==> src/rtl/pipe_stage_buf.sv <==
// Valid/ready pipeline stage register with a two-entry skid buffer, synchronous flush
// and a saturating backpressure counter.
module pipe_stage_buf #(
    parameter int unsigned          PAYLOAD_W  = 32,
    parameter logic [PAYLOAD_W-1:0] CLR_VAL    = '0,
    parameter bit                   BUBBLE_CLR = 1'b1,
    parameter int unsigned          CNT_W      = 16
) (
    input  logic                 clk,
    input  logic                 reset,
    input  logic                 in_valid,
    output logic                 in_ready,
    input  logic [PAYLOAD_W-1:0] in_data,
    input  logic                 flush,
    output logic                 out_valid,
    input  logic                 out_ready,
    output logic [PAYLOAD_W-1:0] out_data,
    output logic [1:0]           occupancy,
    output logic [CNT_W-1:0]     stall_cnt
);

    typedef enum logic [1:0] {
        StEmpty = 2'd0,
        StOne   = 2'd1,
        StFull  = 2'd2
    } state_e;

    localparam logic [CNT_W-1:0] CntMax = '1;

    state_e               state_q;
    logic                 out_valid_q;
    logic                 in_ready_q;
    logic [PAYLOAD_W-1:0] main_q;
    logic [PAYLOAD_W-1:0] skid_q;
    logic [CNT_W-1:0]     cnt_q;

    logic acc;
    logic pop;
    logic stall;

    assign acc   = in_valid & in_ready_q;
    assign pop   = out_valid_q & out_ready;
    assign stall = out_valid_q & ~out_ready;

    // Handshake flags are kept as their own flops so no output is decoded from state.
    always_ff @(posedge clk or negedge reset) begin
        if (!reset) begin
            state_q     <= StEmpty;
            out_valid_q <= 1'b0;
            in_ready_q  <= 1'b1;
            main_q      <= CLR_VAL;
            skid_q      <= CLR_VAL;
            cnt_q       <= '0;
        end else begin
            if (stall && (cnt_q != CntMax)) begin
                cnt_q <= cnt_q + CNT_W'(1);
            end

            if (flush) begin
                // A coincident acc is dropped; a coincident pop has already completed downstream.
                state_q     <= StEmpty;
                out_valid_q <= 1'b0;
                in_ready_q  <= 1'b1;
                if (BUBBLE_CLR) begin
                    main_q <= CLR_VAL;
                    skid_q <= CLR_VAL;
                end
            end else begin
                case (state_q)
                    StEmpty: begin
                        if (acc) begin
                            main_q      <= in_data;
                            state_q     <= StOne;
                            out_valid_q <= 1'b1;
                        end
                    end
                    StOne: begin
                        if (acc && pop) begin
                            main_q <= in_data;
                        end else if (acc) begin
                            skid_q     <= in_data;
                            state_q    <= StFull;
                            in_ready_q <= 1'b0;
                        end else if (pop) begin
                            state_q     <= StEmpty;
                            out_valid_q <= 1'b0;
                        end
                    end
                    StFull: begin
                        if (pop) begin
                            main_q     <= skid_q;
                            state_q    <= StOne;
                            in_ready_q <= 1'b1;
                        end
                    end
                    default: begin
                        state_q     <= StEmpty;
                        out_valid_q <= 1'b0;
                        in_ready_q  <= 1'b1;
                    end
                endcase
            end
        end
    end

    assign in_ready  = in_ready_q;
    assign out_valid = out_valid_q;
    assign out_data  = main_q;
    assign occupancy = state_q;
    assign stall_cnt = cnt_q;

endmodule

==> config.mk <==
export PLATFORM = ihp-sg13g2
export DESIGN_NAME = pipe_stage_buf
export DESIGN_NICKNAME = d
export VERILOG_FILES = /design/src/rtl/pipe_stage_buf.sv
export SDC_FILE = /design/constraint.sdc
export NUM_CORES = 1
export LEC_CHECK = 0
export BUFFER_PORTS_ARGS = -buffer_cell sg13g2_buf_2
export CORE_UTILIZATION = 50
export CTS_BUF_LIST = sg13g2_buf_16
export DETAILED_ROUTE_END_ITERATION = 6
export MAX_ROUTING_LAYER = Metal4
export PLACE_DENSITY = 0.83
export SLEW_MARGIN = 40
export SYNTH_ARGS = -nofsm -noshare
export SYNTH_HDL_FRONTEND = slang
export SYNTH_SLANG_ARGS = --single-unit
==> constraint.sdc <==
create_clock -name clk -period 1.6 [get_ports clk]
set_clock_uncertainty 0.15 [all_clocks]
set_input_delay 0.4 -clock clk [delete_from_list [all_inputs] [get_ports clk]]
set_output_delay 0.4 -clock clk [all_outputs]
set_load 0.005 [all_outputs]
==> ihp-sg13g2_excerpts/config.mk <==
# Some lines of ihp-sg13g2/config.mk
# The design's config.mk overrides what is set with ?=.
export DONT_USE_CELLS += \
sg13g2_lgcp_1 \
sg13g2_sighold \
sg13g2_slgcp_1 \
sg13g2_dfrbp_2
export IO_PLACER_V ?= Metal2
export IO_PLACER_H ?= Metal3
export MIN_ROUTING_LAYER    ?= Metal2
export MAX_ROUTING_LAYER    ?= Metal5
==> ihp-sg13g2_excerpts/tech.lef <==
# Some lines of ihp-sg13g2/lef/sg13g2_tech.lef
LAYER Metal2
  TYPE ROUTING ;
  DIRECTION VERTICAL ;
  PITCH 0.48 ;
  WIDTH 0.20 ;
END Metal2
LAYER Metal3
  TYPE ROUTING ;
  DIRECTION HORIZONTAL ;
  PITCH 0.42 ;
  WIDTH 0.20 ;
END Metal3
LAYER Metal4
  TYPE ROUTING ;
  DIRECTION VERTICAL ;
  PITCH 0.48 ;
  WIDTH 0.20 ;
END Metal4
LAYER Metal5
  TYPE ROUTING ;
  DIRECTION HORIZONTAL ;
  PITCH 0.42 ;
  WIDTH 0.20 ;
END Metal5
# Some lines of ihp-sg13g2/lef/sg13g2_stdcell.lef
SITE CoreSite
  CLASS CORE ;
  SIZE 0.48 BY 3.78 ;
END CoreSite
==> ihp-sg13g2_excerpts/setRC.tcl <==
# Some lines of ihp-sg13g2/setRC.tcl
# kohm/um and pF/um, for estimates until the routed wires are extracted.
set_layer_rc -layer Metal2 -resistance 2.53519E-03 -capacitance 1.69121E-04
set_layer_rc -layer Metal3 -resistance 1.54329E-03 -capacitance 1.82832E-04
set_layer_rc -layer Metal4 -resistance 6.31424E-04 -capacitance 1.66454E-04
set_layer_rc -layer Metal5 -resistance 6.84051E-04 -capacitance 8.57431E-05
set_wire_rc -signal -resistance 2.07259E-03 -capacitance 1.73072E-04
set_wire_rc -clock -resistance 2.48603E-03 -capacitance 1.44812E-04
==> ihp-sg13g2_excerpts/cells.lib <==
/* An excerpt, not the whole library; the values are those that the flow read. It holds, for a
   selection of cell families, the type with the most instances after synthesis (run 1). It also
   covers part of the worst setup path after synthesis (run 1). Delay tables are given for some arcs
   of that path, cut to the rows and columns near its slews and loads. Where several tables fit an
   arc's edges, the slowest sets its delay; tables that set no delay on this path are left out.
   Further tables are examples, with their first few index points only. Everything else is left out.
   */
/* ihp-sg13g2/lib/sg13g2_stdcell_typ_1p20V_25C.lib */
library (sg13g2_stdcell_typ_1p20V_25C) {
  delay_model : table_lookup;
  capacitive_load_unit (1,pf);
  leakage_power_unit : "1pW";
  time_unit : "1ns";
  voltage_unit : "1V";
  input_threshold_pct_fall : 50;
  input_threshold_pct_rise : 50;
  nom_temperature : 25;
  nom_voltage : 1.2;
  output_threshold_pct_fall : 50;
  output_threshold_pct_rise : 50;
  slew_lower_threshold_pct_fall : 20;
  slew_lower_threshold_pct_rise : 20;
  slew_upper_threshold_pct_fall : 80;
  slew_upper_threshold_pct_rise : 80;
  operating_conditions (sg13g2_stdcell_typ_1p20V_25C) {
    process : 1;
    temperature : 25;
    voltage : 1.2;
  }
  lu_table_template (TIMING_DELAY_7x7ds1) {
    variable_1 : input_net_transition;
    variable_2 : total_output_net_capacitance;
  }
  power_lut_template (passive_POWER_7x1ds1) {
    variable_1 : input_transition_time;
  }
  cell (sg13g2_a21oi_1) {
    area : 9.072;
    cell_leakage_power : 114.477;
    pin (Y) {
      direction : "output";
      function : "!((A1*A2)+B1)";
    }
    pin (A1) {
      direction : "input";
      capacitance : 0.00301392;
    }
    pin (A2) {
      direction : "input";
      capacitance : 0.00304949;
    }
    pin (B1) {
      direction : "input";
      capacitance : 0.00287829;
    }
  }
  cell (sg13g2_a221oi_1) {
    area : 14.5152;
    pin (Y) {
      direction : "output";
      function : "!((A1*A2)+(B1*B2)+C1)";
      timing () {
        related_pin : "B1";
        timing_sense : negative_unate;
        timing_type : combinational;
        when : "(A1 * !A2 * B2 * !C1)";
        cell_rise (TIMING_DELAY_7x7ds1) {
          index_1 ("0.0186, 0.0966, 0.174");
          index_2 ("0.001, 0.0234");
          values ( \
            "0.0954356, 0.296232", \
            "0.122105, 0.32595", \
            "0.141586, 0.351917" \
          );
        }
      }
    }
    pin (A1) {
      direction : "input";
      capacitance : 0.00296655;
    }
    pin (A2) {
      direction : "input";
      capacitance : 0.00300247;
    }
    pin (B1) {
      direction : "input";
      capacitance : 0.00292453;
    }
    pin (B2) {
      direction : "input";
      capacitance : 0.00302059;
    }
    pin (C1) {
      direction : "input";
      capacitance : 0.0028559;
    }
  }
  cell (sg13g2_and2_1) {
    area : 9.072;
    pin (X) {
      direction : "output";
      function : "(A*B)";
      timing () {
        related_pin : "B";
        timing_sense : positive_unate;
        timing_type : combinational;
        cell_fall (TIMING_DELAY_7x7ds1) {
          index_1 ("0.0186, 0.0966, 0.174");
          index_2 ("0.001, 0.0234");
          values ( \
            "0.0614448, 0.117965", \
            "0.0973659, 0.155017", \
            "0.120862, 0.179861" \
          );
        }
      }
    }
    pin (A) {
      direction : "input";
      capacitance : 0.00254256;
    }
    pin (B) {
      direction : "input";
      capacitance : 0.00253612;
    }
  }
  cell (sg13g2_buf_4) {
    area : 14.5152;
    pin (X) {
      direction : "output";
      function : "A";
      timing () {
        related_pin : "A";
        timing_sense : positive_unate;
        timing_type : combinational;
        cell_fall (TIMING_DELAY_7x7ds1) {
          index_1 ("0.0186, 0.0966");
          index_2 ("0.001, 0.0936, 0.156");
          values ( \
            "0.0624446, 0.126646, 0.162059", \
            "0.0998451, 0.165055, 0.200625" \
          );
        }
      }
    }
    pin (A) {
      direction : "input";
      capacitance : 0.00370215;
    }
  }
  cell (sg13g2_dfrbpq_1) {
    area : 48.9888;
    cell_leakage_power : 510.516;
    pin (Q) {
      direction : "output";
      function : "IQ";
    }
    pin (CLK) {
      direction : "input";
      capacitance : 0.00276968;
      internal_power () {
        rise_power (passive_POWER_7x1ds1) {
          index_1 ("0.0186, 0.0966, 0.174");
          values ( \
            "0.0110468, 0.0106605, 0.0106869" \
          );
        }
      }
    }
    pin (D) {
      direction : "input";
      capacitance : 0.00141962;
    }
    pin (RESET_B) {
      direction : "input";
      capacitance : 0.00508666;
    }
    ff (IQ,IQN) {
      clear : "RESET_B'";
      clocked_on : "CLK";
      next_state : "D";
    }
  }
  cell (sg13g2_mux2_1) {
    area : 18.144;
    cell_leakage_power : 246.339;
    pin (X) {
      direction : "output";
      function : "(!S*A0)+(S*A1)";
      timing () {
        related_pin : "S";
        timing_sense : negative_unate;
        timing_type : combinational;
        when : "(A0 * !A1)";
        cell_fall (TIMING_DELAY_7x7ds1) {
          index_1 ("0.0186, 0.0966");
          index_2 ("0.001, 0.0234");
          values ( \
            "0.138607, 0.204684", \
            "0.171992, 0.237997" \
          );
        }
      }
    }
    pin (A0) {
      direction : "input";
      capacitance : 0.00278055;
    }
    pin (A1) {
      direction : "input";
      capacitance : 0.00288461;
    }
    pin (S) {
      direction : "input";
      capacitance : 0.00505031;
    }
  }
  cell (sg13g2_nand2_1) {
    area : 7.2576;
    cell_leakage_power : 81.2456;
    pin (Y) {
      direction : "output";
      function : "!(A*B)";
    }
    pin (A) {
      direction : "input";
      capacitance : 0.00288593;
    }
    pin (B) {
      direction : "input";
      capacitance : 0.00297812;
    }
  }
}
After elaboration in Yosys (flattened, before gate mapping):

Index checks and enable logic that the tools add are counted.

* multiply operators: 0
* div/mod/pow operators: 0
* $add $sub $neg: 1
* $lt $le $gt $ge: 0
* reduce and logical (&&, ||, !) cells: 11
* shift-type cells: 0
* bitwise logic cells: 4
* muxes and demuxes: 26
* eq/ne operators: 14

Operators by type and width (number)
* $mux W32: 7
* $pmux W32 S3: 1
* $ne A3 B3 Y1 const B: 7
* $add A16 B1 Y16 const B: 1
* $ne A16 B16 Y1 const B: 1
* $mux W2: 6
* $reduce_and A4 Y1: 3
* $mux W1: 9
* $ne A2 B2 Y1 const B: 3
* $pmux W1 S3: 2
* $pmux W2 S3: 1
* $reduce_and A5 Y1: 1
* $ne A4 B4 Y1 const B: 1
* $reduce_bool A2 Y1: 2
* $reduce_bool A4 Y1: 1
* $and A1 B1 Y1: 3
* $reduce_and A3 Y1: 1
* $eq A2 B1 Y1 const B: 1
* $eq A2 B2 Y1 const B: 1
* $logic_and A1 B1 Y1: 2
* $logic_not A2 Y1: 1
* $not A1 Y1: 1

* memories kept: 0
* bits in read-only memories: 0
* register bits after elaboration: 84
* latch bits: 0
* input bits: 37
* RAM bits: 0

Depth between registers and ports, before layout:

Gate-level depths: netlist (run 1).

* depth in word-level cells: 6
* gate-level depth with buffers: 7
* depth with buffers taken out: 4

Worst setup path before layout (run 1):

OpenSTA, ideal clock, no wires.

* path type: input to register
* start: in out_ready
* end: reg main_q[0], in the netlist out_data[0]
* path slack: 0.145 ns
* buffers on the path: 3
* required time: 1.328 ns
* stages: 7
* data arrival time: 1.184 ns
* setup time: 0.122 ns
* path through: and2_1 buf_4 mux2_1 a221oi_1 buf_2 buf_8 mux2_1

* longest elaborated chain between the ends: 4

Ends and longest elaborated chain
* start: declaration: RTL line 16 `input logic out_ready,`
* $and A1 B1 Y1 (*): RTL line 42 `assign pop = out_valid_q & out_ready;`
* $logic_and A1 B1 Y1: RTL line 78 `if (acc && pop) begin`
* $ne A3 B3 Y1 (no source line)
* $reduce_and A4 Y1 (no source line) (*)
* end signal: assignment: RTL line 72 `main_q <= in_data;`
* end signal: assignment: RTL line 79 `main_q <= in_data;`
* end signal: assignment: RTL line 91 `main_q <= skid_q;`
* end: declaration: RTL line 33 `logic [PAYLOAD_W-1:0] main_q;`

Every way passes the cells marked *; elsewhere a longest branch is shown, timed or not.
A chain may end at the register's enable or synchronous reset.

Final worst setup path (run 1):

* start: reg state_q[1], in the netlist occupancy[1]
* end: reg main_q[27], in the netlist out_data[27]

* longest elaborated chain between the ends: 3

Ends and longest elaborated chain
* start: declaration: RTL line 30 `state_e state_q;`
* start signal: assignment: RTL line 48 `state_q <= StEmpty;`
* start signal: assignment: RTL line 61 `state_q <= StEmpty;`
* start signal: assignment: RTL line 73 `state_q <= StOne;`
* $eq A2 B1 Y1, or another cell as far along: RTL line 69 `case (state_q)`
* $ne A3 B3 Y1 (no source line), or another cell as far along
* $reduce_and A4 Y1 (no source line) / $mux W32 (equally long branches)

Several ways; a longest one is shown, not always the timed one.

The excerpt's cells in the synthesized netlist (run 1):

Instances and area
* nand2_1: number 136, total area 987.0 um^2
* dfrbpq_1: number 84, total area 4115.1 um^2
* a21oi_1: number 73, total area 662.3 um^2
* mux2_1: number 36, total area 653.2 um^2
* and2_1: number 2, total area 18.1 um^2
* a221oi_1: number 1, total area 14.5 um^2
* buf_4: number 1, total area 14.5 um^2
* types not in the excerpt (18): number 92, total area 894.5 um^2
* total: number 425, total area 7359.2 um^2

Worst setup path after synthesis (run 1), arc by arc:

OpenSTA, ideal clock, no wires.

* path type: input to register
* arrival at the input port: 0.4000 ns

Arc by arc
* and2_1: arc B to X, edges fall to fall, slew at the input 0.0000 ns, output load 0.0036 pF, cell delay 0.0593 ns
* buf_4: arc A to X, edges fall to fall, slew at the input 0.0239 ns, output load 0.0206 pF, cell delay 0.0786 ns
* mux2_1: arc A0 to X, edges fall to fall, slew at the input 0.0308 ns, output load 0.0058 pF, cell delay 0.1181 ns
* a221oi_1: arc B1 to Y, edges fall to rise, slew at the input 0.0435 ns, output load 0.0027 pF, cell delay 0.1189 ns
* buf_2: arc A to X, edges rise to rise, slew at the input 0.1056 ns, output load 0.0363 pF, cell delay 0.1514 ns
* buf_8: arc A to X, edges rise to rise, slew at the input 0.0850 ns, output load 0.0510 pF, cell delay 0.1079 ns
* mux2_1: arc S to X, edges rise to fall, slew at the input 0.0411 ns, output load 0.0014 pF, cell delay 0.1495 ns

* data arrival time: 1.1836 ns
* required time: 1.3282 ns
* path slack: 0.1446 ns

==> key figures, run 1 <==
Status
  – Status: complete, but fails checks
  – Failing checks: fanout limit

Flow run
  – Max Cap Viol: 0

Detailed routing
  – WL Metal3: about 6300 um
  – Final wirelength: roughly 15000 um
  – TritonRoute pass-1 iters: 4
  – Routed WL per cell: 25.6 um
  – DRT antenna net count: 0
  – Via/cell ratio: 5.99
  – Initial DRC count: 290
  – Vias: around 3.5k
  – Metal4 routed WL: 376 um
  – Residual DRC count: 0
  – WL Metal2: 8170 um

Placed design
  – GP Congestion: 0.612
  – Area post-placement: about 8500 sq um
  – IO buf count: 88
  – Placed cells: between 500 and 600
  – Detailed placement HPWL: 11400 um

Critical path
  – CP Launch Type: flip-flop
  – CP Data Required Time: 1.54 ns
  – Max FO, Critical Path: 8
  – CP Class: reg2reg
  – Setup slack, reg-to-reg: approximately 0.08 ns
  – Largest stage delay, worst path: 0.24 ns
  – CP dominant cell by count: mux2_1
  – Worst reg2reg path depth: 6
  – CP arrival: 1.46 ns
  – RR Startpoint: occupancy[1]
  – CP max-delay cell: dfrbpq_1
  – Setup crit end kind: flip-flop
  – Crit-path cells: inv_1 > mux2_1 > a221oi_1 > buf_4 > buf_8 > mux2_1
  – Reg-to-reg endpoint: out_data[27]

Power and ir drop
  – Switching pwr: ~0.0011 W
  – Clock Power Share: 36.8%
  – Sequential share of power: 53.4%
  – Pleak: 367 nW
  – Pwr dens: 649 nW/um^2
  – P_int: 0.00498 W
  – Combinational power share: under 10%
  – VDD IR max: 12.5 mV
  – Switching share of power: 18.0%

Yosys
  – Ranking of synthesized cells by area: dfrbpq_1 56%, nand2_1 13%, a21oi_1 9.0%
  – Largest family of logic cells by synthesized area: simple AND/OR/NAND/NOR gates
  – Post-synthesis mux area share: roughly 8.9%
  – Mapped Nets: roughly 460
  – Synth Register Bits: 84
  – Cell variety after synth: 25
  – Synth warn: 1
  – Cell Area, Synth: around 7400 sq um
  – Area share of the largest cell type after synthesis: 55.9%
  – Register area share after synthesis: a little under three fifths
  – Post-Synthesis Cells: 425
  – Post-synthesis xor/xnor area fraction: 1.18%
  – Syn Area/Cell: 17.3 sq um
  – Compound-Gate Fraction of Synth Area: 9.86%
  – Dominant cell type by area after synthesis: dfrbpq_1
  – Simple-gate share of the synthesized area: between 20% and 30%

Clock network
  – CTS root buf: buf_16
  – Inserted Clock Buffers: 17
  – Skew-Pair Late Insertion Delay: 0.22 ns
  – CTS Buffer Depth: 2
  – Setup Fix Bufs, Post-CTS: 0
  – Post-CTS Resized: 0
  – Clk sink count: 84
  – Hold_buf cts: 0
  – TritonCTS clock tree: built
  – Clk pin slew, worst setup/hold paths: ~0.02 ns
  – H-Tree Depth: 4

Global route
  – Global-route wire length before repair: between 20000 and 25000 um
  – Initial antenna violation count: 0
  – Total gr overflow: 0
  – Pin count of the biggest net entering global routing: 17
  – Total Routing Usage GR: 11.6%
  – Vias in the first global route: 3680

Min path
  – WHS Path Cells: 2
  – WHS Endpoint: skid_q[21]
  – Worst Hold Class: reg2reg
  – Hold path start: skid_q[21]

Timing
  – RSZ-0062 raised after global routing: false
  – # setup viols final: 0
  – Max-fanout violation count: 1
  – Min Tclk post-route: 1.52 ns
  – Fin. Hold Viols: 0
  – Slew headroom: a little under 90%
  – Slew Limit Fails: 0
  – Worst Tran Pin Value: 0.301 ns
  – F_max: 658 MHz
  – Tcrit/Tclk final: 95.0%

Die
  – Row cnt: 31
  – Io pins: 89
  – Core area: 14200 sq um
  – # Taps: 0
  – Chip width: approximately 160 um
  – Initial core utilization: 51.9%
  – DIE AREA: 24400 sq um
  – Chip height: 156 um

Final layout
  – Design area: 9350 sq um
  – Ant diodes: 0
  – Most common cell after layout, fill and taps aside: nand2_1
  – Most frequent cells in the layout: 136 x nand2_1, 100 x buf_2, 84 x dfrbpq_1
  – Nets: between 600 and 700
  – Share of post-route cells with drive strength above 1: 22.2%
  – Post-route insts no fill: 580
  – Layout overhead on the synthesized area: 27.1%
[per-stage QoR]
step	util, %	setup WS [ns]	TNS, ns	total power, W	hold WS [ns]
final	66.0	0.0808	0	0.00607	0.144
after global routing	66.0	0.00725	0	0.00626	0.159
after CTS	65.9	0.0738	0	0.00610	0.145
after detailed placement	60.0	-0.0613	-1.02	0.00386	0.138
after global placement	60.0	-0.0259	-0.330	0.00383	0.133
after floorplan	-	0.145	0	0.00353	0.128
[synthesized netlist by cell type, drive strengths merged]
| master | instances |
|---|---|
| mux2 | 36 |
| nand4 | 10 |
| or2 | 2 |
| o21ai | 4 |
| nor2 | 9 |
| a221oi | 1 |
| and2 | 2 |
| nor4 | 5 |
| nor2b | 5 |
| nand2b | 4 |
| a21oi | 73 |
| inv | 7 |
| dfrbpq | 84 |
| nand3 | 6 |
| nand2 | 136 |
| nand3b | 1 |
| a21o | 1 |
| xnor2 | 3 |
| buf | 28 |
| xor2 | 3 |
| nor3 | 5 |
[metal layers]
metal	part of all wire, %	up-vias	track usage [%]
Metal4	2.5	0	0.280
Metal2	55	1591	21.8
Metal5	0	-	-
Metal1	-	1801	-
Metal3	42	83	12.5
[worst max-delay path, delay by kind of cell, from the launching register on]
family          cells  cell delay (ns)
buf+inv             3             0.43
flops               1             0.24
mux                 2             0.36
compound gates      1             0.21
[power by group through the flow]
| stage | sequential, W | clock [W] | combinational, W |
|---|---|---|---|
| 2_1_floorplan | 0.00323 | 0 | 0.000295 |
| 3_3_place_gp | 0.00325 | 0 | 0.000576 |
| 3_5_place_dp | 0.00326 | 0 | 0.000596 |
| 4_1_cts | 0.00324 | 0.00226 | 0.000602 |
| 5_1_grt | 0.00327 | 0.00234 | 0.000659 |
| 6_report | 0.00324 | 0.00223 | 0.000594 |
[worst max path at each step]
stage / slack (ns) / start / cells after the start / endpoint
2_1_floorplan: 0.14 / out_ready / 7 / out_data[0]
3_3_place_gp: -0.03 / in_valid / 7 / out_data[1]
3_5_place_dp: -0.06 / out_ready / 7 / out_data[16]
4_1_cts: 0.07 / occupancy[1] / 6 / out_data[3]
5_1_grt: 0.007 / occupancy[1] / 6 / out_data[27]
6_report: 0.08 / occupancy[1] / 6 / out_data[27]
[registers in the layout, indices dropped and copies added, names as in the netlist]
signal,flops
in_ready,1
occupancy,2
out_data,32
out_valid,1
skid_q,32
stall_cnt,16
[cell families (layout without fill, tap and decap cells)]
family | after synthesis | after routing
AND/OR/NAND/NOR | 185 | 185
flip-flops | 84 | 84
AO/OA/AOI/OAI | 79 | 79
multiplexers | 36 | 36
buffers and inverters | 35 | 190
XOR/XNOR | 6 | 6
[cell type report]
class	instances	area (sq um)
Fill cell	684	4820
Sequential cell	84	4120
Clock buffer	17	771
Multi-Input combinational cell	306	2940
Timing Repair Buffer	154	1420
Clock inverter	12	65.3
Inverter	7	38.1
Power figures use the tool's default switching activity.
==> inputs of run 2 (changes only) <==
--- a/config.mk
+++ b/config.mk
@@ -5,12 +5,13 @@
 export SDC_FILE = /design/constraint.sdc
 export NUM_CORES = 1
 export LEC_CHECK = 0
-export BUFFER_PORTS_ARGS = -buffer_cell sg13g2_buf_2
 export CORE_UTILIZATION = 50
 export CTS_BUF_LIST = sg13g2_buf_16
 export DETAILED_ROUTE_END_ITERATION = 6
+export DONT_BUFFER_PORTS = 1
+export GPL_TIMING_DRIVEN = 0
 export MAX_ROUTING_LAYER = Metal4
-export PLACE_DENSITY = 0.83
+export PLACE_DENSITY = 0.76
 export SLEW_MARGIN = 40
 export SYNTH_ARGS = -nofsm -noshare
 export SYNTH_HDL_FRONTEND = slang
==> run 2 against run 1 <==
- the run still ends with fanout limit unresolved
- die area unchanged
- global-route usage down 0.15 points
- worst setup slack gained 0.046 ns
==> key figures, run 2 (synthesis gave the netlist of run 1 again) <==
Placed design
  – Detailed placement HPWL: 10700 um (was 11400 um)
  – Placed cells: 447 (was 551)
  – IO buf count: 0 (was 88)
  – Area post-placement: 7520 sq um (was 8510 sq um)
  – Setup WS pre-CTS: -0.217 ns (was -0.0613 ns)
  – GP Congestion: 0.630 (was 0.612)

Global route
  – Total Routing Usage GR: 11.4% (was 11.6%)
  – Grt Metal4 use: 0% (was 0.280%)
  – Total gr overflow: 0 (unchanged)
  – Initial antenna violation count: 0 (unchanged)
  – GR peak layer: Metal2 (unchanged)
  – Pin count of the biggest net entering global routing: 85 (was 17)
  – Metal3 Usage GRT: 13.6% (was 12.5%)
  – Metal2 GRT Util: 20.1% (was 21.8%)
  – Vias in the first global route: 3254 (was 3680)
  – Global-route wire length before repair: 22600 um (was 23400 um)

Final layout
  – Most frequent cells in the layout: 136 x nand2_1, 82 x dfrbpq_1, 73 x a21oi_1 (was 136 x nand2_1, 100 x buf_2, 84 x dfrbpq_1)
  – Share of post-route cells with drive strength above 1: 7.68% (was 22.2%)
  – Final-layout fill cell count: 715 (was 684)
  – Design area: 8450 sq um (was 9350 sq um)
  – Nets: 509 (was 607)
  – Post-route insts no fill: 482 (was 580)
  – Layout overhead on the synthesized area: 14.8% (was 27.1%)
  – Ant diodes: 0 (unchanged)
  – Most common cell after layout, fill and taps aside: nand2_1 (unchanged)

Timing
  – Tcrit/Tclk final: 92.1% (was 95.0%)
  – Fin Hold WS: 0.131 ns (was 0.144 ns)
  – Slew Limit Fails: 0 (unchanged)
  – RSZ-0062 raised after global routing: false (unchanged)
  – F_max: 679 MHz (was 658 MHz)
  – Fin. Hold Viols: 0 (unchanged)
  – Final worst setup slack: 0.126 ns (was 0.0808 ns)
  – # setup viols final: 0 (unchanged)
  – Max-fanout violation count: 1 (unchanged)
  – Slew headroom: 88.6% (was 88.0%)
  – Min Tclk post-route: 1.47 ns (was 1.52 ns)
  – Worst Tran Pin Value: 0.287 ns (was 0.301 ns)

Critical path
  – Critical path endpoint: out_data[29] (was out_data[27])
  – Max FO, Critical Path: 8 (unchanged)
  – Reg-to-reg endpoint: out_data[29] (was out_data[27])
  – CP Data Required Time: 1.54 ns (about the same)
  – CP startpoint: out_valid (was occupancy[1])
  – CP Launch Type: flip-flop (unchanged)
  – Worst reg2reg path depth: 8 (was 6)
  – Crit-path cells: and2_1 > buf_4 > mux2_1 > a221oi_1 > buf_4 > buf_8 > buf_4 > mux2_1 (was inv_1 > mux2_1 > a221oi_1 > buf_4 > buf_8 > mux2_1)
  – CP max-delay cell: dfrbpq_2 (was dfrbpq_1)
  – CP arrival: 1.41 ns (was 1.46 ns)
  – Setup slack, reg-to-reg: 0.13 ns (was 0.08 ns)
  – RR Startpoint: out_valid (was occupancy[1])
  – Setup crit end kind: flip-flop (unchanged)
  – CP Class: reg2reg (unchanged)
  – Largest stage delay, worst path: 0.21 ns (was 0.24 ns)
  – CP dominant cell by count: buf_4 (was mux2_1)

Die
  – Chip width: 156 um (unchanged)
  – Core area: 14200 sq um (unchanged)
  – Initial core utilization: 51.9% (unchanged)
  – Io pins: 89 (unchanged)
  – Chip height: 156 um (unchanged)
  – Row cnt: 31 (unchanged)
  – DIE AREA: 24400 sq um (unchanged)
  – # Taps: 0 (unchanged)

Clock network
  – Skew-Pair Late Insertion Delay: 0.22 ns (about the same)
  – Inserted Clock Buffers: 17 (unchanged)
  – Clk pin slew, worst setup/hold paths: 0.02 ns (about the same)
  – TritonCTS clock tree: built (unchanged)
  – Hold_buf cts: 0 (unchanged)
  – Clk sink count: 84 (unchanged)
  – CTS root buf: buf_16 (unchanged)
  – CTS Buffer Depth: 2 (unchanged)
  – H-Tree Depth: 4 (unchanged)

Power and ir drop
  – VDD IR max: 20.4 mV (was 12.5 mV)
  – Pleak: 413 nW (was 367 nW)
  – Combinational power share: 6.8% (was 9.8%)
  – Clock Power Share: 37.9% (was 36.8%)
  – Switching share of power: 17.5% (was 18.0%)
  – Switching pwr: 0.00103 W (was 0.00109 W)
  – Pwr dens: 699 nW/um^2 (was 649 nW/um^2)
  – P_int: 0.00487 W (was 0.00498 W)
  – Sequential share of power: 55.4% (was 53.4%)
  – Total Power: 0.00590 W (was 0.00607 W)

Flow run
  – Max Cap Viol: 0 (unchanged)

Detailed routing
  – TritonRoute pass-1 iters: 4 (unchanged)
  – Routed WL per cell: 29.9 um (was 25.6 um)
  – Initial DRC count: 143 (was 290)
  – Final wirelength: 14400 um (was 14800 um)
  – Via/cell ratio: 6.41 (was 5.99)
  – DRT antenna net count: 0 (unchanged)
  – Residual DRC count: 0 (unchanged)
  – Vias: 3088 (was 3475)

Min path
  – Worst Hold Class: in2async (was reg2reg)

Status
  – Status: complete, but fails checks (unchanged)
  – Failing checks: fanout limit (unchanged)
[run 2: cell type report]
| type | count | area [sq um] | share of cell area (%) |
|---|---|---|---|
| Clock inverter | 12 | 65.3 | 0.773 |
| Clock buffer | 17 | 771 | 9.12 |
| Inverter | 7 | 41.7 | 0.494 |
| Sequential cell | 84 | 4120 | 48.7 |
| Multi-Input combinational cell | 306 | 2940 | 34.8 |
| Timing Repair Buffer | 28 | 243 | 2.88 |
| Buffer | 28 | 267 | 3.16 |
[run 2: worst min-delay path by stage]
stage	cells after the start	end
2_1_floorplan	2	skid_q[0]
3_3_place_gp	2	skid_q[20]
3_5_place_dp	2	skid_q[18]
4_1_cts	2	skid_q[8]
5_1_grt	0	skid_q[7]
6_report	0	out_data[7]
[run 2: timing repair]
| action | 4_1_cts | 5_1_grt |
|---|---|---|
| setup buffers | 0 | 6 |
| pin swaps | 0 | 2 |
| endpoints found under the setup margin | 24 | 50 |
| gates resized for setup | 5 | 11 |
[run 2: power groups by stage]
stage / Sequential (W) / Combinational (W) / Clock (W)
after global placement: 0.00329 / 0.000348 / 0
after detailed placement: 0.00329 / 0.000381 / 0
after global routing: 0.00329 / 0.000443 / 0.00235
final: 0.00327 / 0.000399 / 0.00223
after floorplan: 0.00323 / 0.000295 / 0
after CTS: 0.00327 / 0.000386 / 0.00226
[run 2: per-stage QoR]
| step | utilization (%) | TNS [ns] |
|---|---|---|
| 2_1_floorplan | - | 0 |
| 3_3_place_gp | 51.9 | 0 |
| 3_5_place_dp | 53.0 | -5.11 |
| 4_1_cts | 59.0 | 0 |
| 5_1_grt | 59.6 | 0 |
| 6_report | 59.6 | 0 |
[run 2: layer usage]
layer / up-vias / routed length, um
Metal1: 1599 / -
Metal2: 1437 / 7420
Metal3: 52 / 6730
Metal4: 0 / 248
Metal5: - / 0
[run 2: critical path, delay by kind of cell, from the launching register on]
kind	cells	cell delay, ns
mux	2	0.30
simple gates	1	0.08
flops	1	0.21
compound gates	1	0.14
buf+inv	4	0.46
==> inputs of run 3 (changes only) <==
==> constraint.sdc (replaced) <==
create_clock -name clk -period 1.8 [get_ports clk]
set_clock_uncertainty 0.15 [all_clocks]
set_input_delay 0.45 -clock clk [delete_from_list [all_inputs] [get_ports clk]]
set_output_delay 0.45 -clock clk [all_outputs]
set_load 0.005 [all_outputs]
==> run 3 against run 2 <==
- the run still ends with fanout limit unresolved
- worst hold slack gained 0.014 ns
- non-clock buffer count fell by 6
- combinational power shrank 15%
- largest cell class unchanged
- design area shrank 1.1%
- critical endpoint is now out_data[14]
- highest routed layer unchanged
- global-route usage about the same
- via count decreased by 0.26%
- wire length is 0.92% lower
- worst setup slack gained 0.047 ns
- first-iteration DRC count down 7.0%
- sequential cell count did not move
==> key figures, run 3 (synthesis gave the netlist of run 1 again) <==
Status
  – Status: complete, but fails checks (unchanged)
  – Failing checks: fanout limit (unchanged)

Die
  – Core area: 14200 sq um (unchanged)
  – # Taps: 0 (unchanged)
  – Chip height: 156 um (unchanged)
  – DIE AREA: 24400 sq um (unchanged)
  – Io pins: 89 (unchanged)
  – Row cnt: 31 (unchanged)
  – Initial core utilization: 51.9% (unchanged)
  – Chip width: 156 um (unchanged)

Clock network
  – Clk sink count: 84 (unchanged)
  – Inserted Clock Buffers: 17 (unchanged)
  – H-Tree Depth: 4 (unchanged)
  – CTS root buf: buf_16 (unchanged)
  – Skew-Pair Late Insertion Delay: 0.22 ns (about the same)
  – TritonCTS clock tree: built (unchanged)
  – Setup Fix Bufs, Post-CTS: 0 (unchanged)
  – Clk pin slew, worst setup/hold paths: 0.02 ns (about the same)
  – Hold_buf cts: 0 (unchanged)
  – CTS Buffer Depth: 2 (unchanged)

Detailed routing
  – DRT antenna net count: 0 (unchanged)
  – Via/cell ratio: 6.47 (was 6.41)
  – Routed WL per cell: 30.0 um (was 29.9 um)
  – Vias: 3080 (was 3088)
  – Initial DRC count: 133 (was 143)
  – WL Metal3: 6680 um (was 6730 um)
  – TritonRoute pass-1 iters: 4 (unchanged)
  – WL Metal2: 7210 um (was 7420 um)
  – Metal4 routed WL: 376 um (was 248 um)
  – Final wirelength: 14300 um (was 14400 um)
  – Residual DRC count: 0 (unchanged)

Critical path
  – Setup slack, reg-to-reg: 0.17 ns (was 0.13 ns)
  – Crit-path cells: inv_1 > mux2_1 > a221oi_1 > buf_2 > buf_8 > buf_2 > mux2_1 (was and2_1 > buf_4 > mux2_1 > a221oi_1 > buf_4 > buf_8 > buf_4 > mux2_1)
  – Worst reg2reg path depth: 7 (was 8)
  – Setup crit end kind: flip-flop (unchanged)
  – CP max-delay cell: dfrbpq_1 (was dfrbpq_2)
  – CP arrival: 1.57 ns (was 1.41 ns)
  – CP Launch Type: flip-flop (unchanged)
  – Max FO, Critical Path: 8 (unchanged)
  – CP Class: reg2reg (unchanged)
  – Reg-to-reg endpoint: out_data[14] (was out_data[29])
  – Largest stage delay, worst path: 0.25 ns (was 0.21 ns)
  – CP Data Required Time: 1.75 ns (was 1.54 ns)
  – RR Startpoint: occupancy[1] (was out_valid)

Timing
  – F_max: 615 MHz (was 679 MHz)
  – # setup viols final: 0 (unchanged)
  – Tcrit/Tclk final: 90.4% (was 92.1%)
  – Min Tclk post-route: 1.63 ns (was 1.47 ns)
  – Slew headroom: 88.5% (was 88.6%)
  – Final worst setup slack: 0.173 ns (was 0.126 ns)
  – Slew Limit Fails: 0 (unchanged)
  – Max-fanout violation count: 1 (unchanged)
  – Fin. Hold Viols: 0 (unchanged)
  – Worst Tran Pin Value: 0.289 ns (was 0.287 ns)
  – RSZ-0062 raised after global routing: false (unchanged)

Power and ir drop
  – Pwr dens: 626 nW/um^2 (was 699 nW/um^2)
  – Pleak: 416 nW (was 413 nW)
  – Total Power: 0.00523 W (was 0.00590 W)
  – VDD IR max: 18.2 mV (was 20.4 mV)

Global route
  – Global-route wire length before repair: 22500 um (was 22600 um)
  – Total gr overflow: 0 (unchanged)
  – Vias in the first global route: 3248 (was 3254)
  – Initial antenna violation count: 0 (unchanged)
  – Pin count of the biggest net entering global routing: 85 (unchanged)
  – Total Routing Usage GR: 11.4% (about the same)

Placed design
  – Placed cells: 447 (unchanged)
  – Setup WS pre-CTS: -0.0668 ns (was -0.217 ns)
  – Area post-placement: 7520 sq um (unchanged)
  – GP Congestion: 0.630 (unchanged)
  – Detailed placement HPWL: 10700 um (unchanged)
  – IO buf count: 0 (unchanged)

Min path
  – Hold path start: skid_q[18]
  – WHS Path Cells: 2
  – WHS Endpoint: skid_q[18]
  – Worst Hold Class: reg2reg (was in2async)

Final layout
  – Final-layout fill cell count: 722 (was 715)
  – Ant diodes: 0 (unchanged)
  – Post-route insts no fill: 476 (was 482)
  – Share of post-route cells with drive strength above 1: 5.88% (was 7.68%)
  – Most frequent cells in the layout: 136 x nand2_1, 84 x dfrbpq_1, 73 x a21oi_1 (was 136 x nand2_1, 82 x dfrbpq_1, 73 x a21oi_1)
  – Design area: 8360 sq um (was 8450 sq um)
  – Most common cell after layout, fill and taps aside: nand2_1 (unchanged)
  – Nets: 503 (was 509)
  – Layout overhead on the synthesized area: 13.6% (was 14.8%)

Flow run
  – Max Cap Viol: 0 (unchanged)
-- run 3: cell type report --
type | instances | area, sq um | share of cell area [%]
Clock buffer | 17 | 771 | 9.22
Buffer | 28 | 261 | 3.13
Multi-Input combinational cell | 306 | 2940 | 35.2
Clock inverter | 12 | 65.3 | 0.781
Sequential cell | 84 | 4120 | 49.2
Timing Repair Buffer | 22 | 165 | 1.97
Inverter | 7 | 38.1 | 0.456
-- run 3: worst max-delay path: cells and delay by family, from the launching register on --
kind | cells | cell delay (ns)
compound gates | 1 | 0.13
mux | 2 | 0.39
buf+inv | 4 | 0.59
flops | 1 | 0.25
-- run 3: timing repair --
item,4_1_cts,5_1_grt
endpoints found under the setup margin,0,24
hold endpoints to repair,0,0
resized for setup,0,3
-- run 3: stage by stage --
step,setup TNS [ns],utilization [%],hold WS [ns]
detailed placement,-1.36,53.0,0.140
floorplan,0,-,0.128
CTS,0,58.9,0.147
global route,0,59.0,0.150
finish,0,59.0,0.145
global placement,0,51.9,0.135
-- run 3: layer usage --
layer | vias to the layer above | global-route usage, % | part of all wire (%)
Metal5 | - | - | 0
Metal4 | 0 | 0 | 2.6
Metal3 | 65 | 13.6 | 47
Metal2 | 1423 | 20.0 | 51
Metal1 | 1592 | - | -
-- run 3: worst max-delay path by stage --
stage / start / end / depth (start not counted)
after floorplan: out_ready / out_data[0] / 7
after global placement: out_ready / out_data[12] / 7
after detailed placement: out_ready / out_data[14] / 8
after CTS: occupancy[1] / out_data[26] / 7
after global routing: occupancy[1] / out_data[23] / 7
final: occupancy[1] / out_data[14] / 7
-- run 3: power by group --
group / internal (W) / total [W] / switching, W
Clock: 0.00138 / 0.00199 / 0.000607
Combinational: 0.000169 / 0.000340 / 0.000171
Sequential: 0.00277 / 0.00290 / 0.000134
Total: 0.00432 / 0.00523 / 0.000913
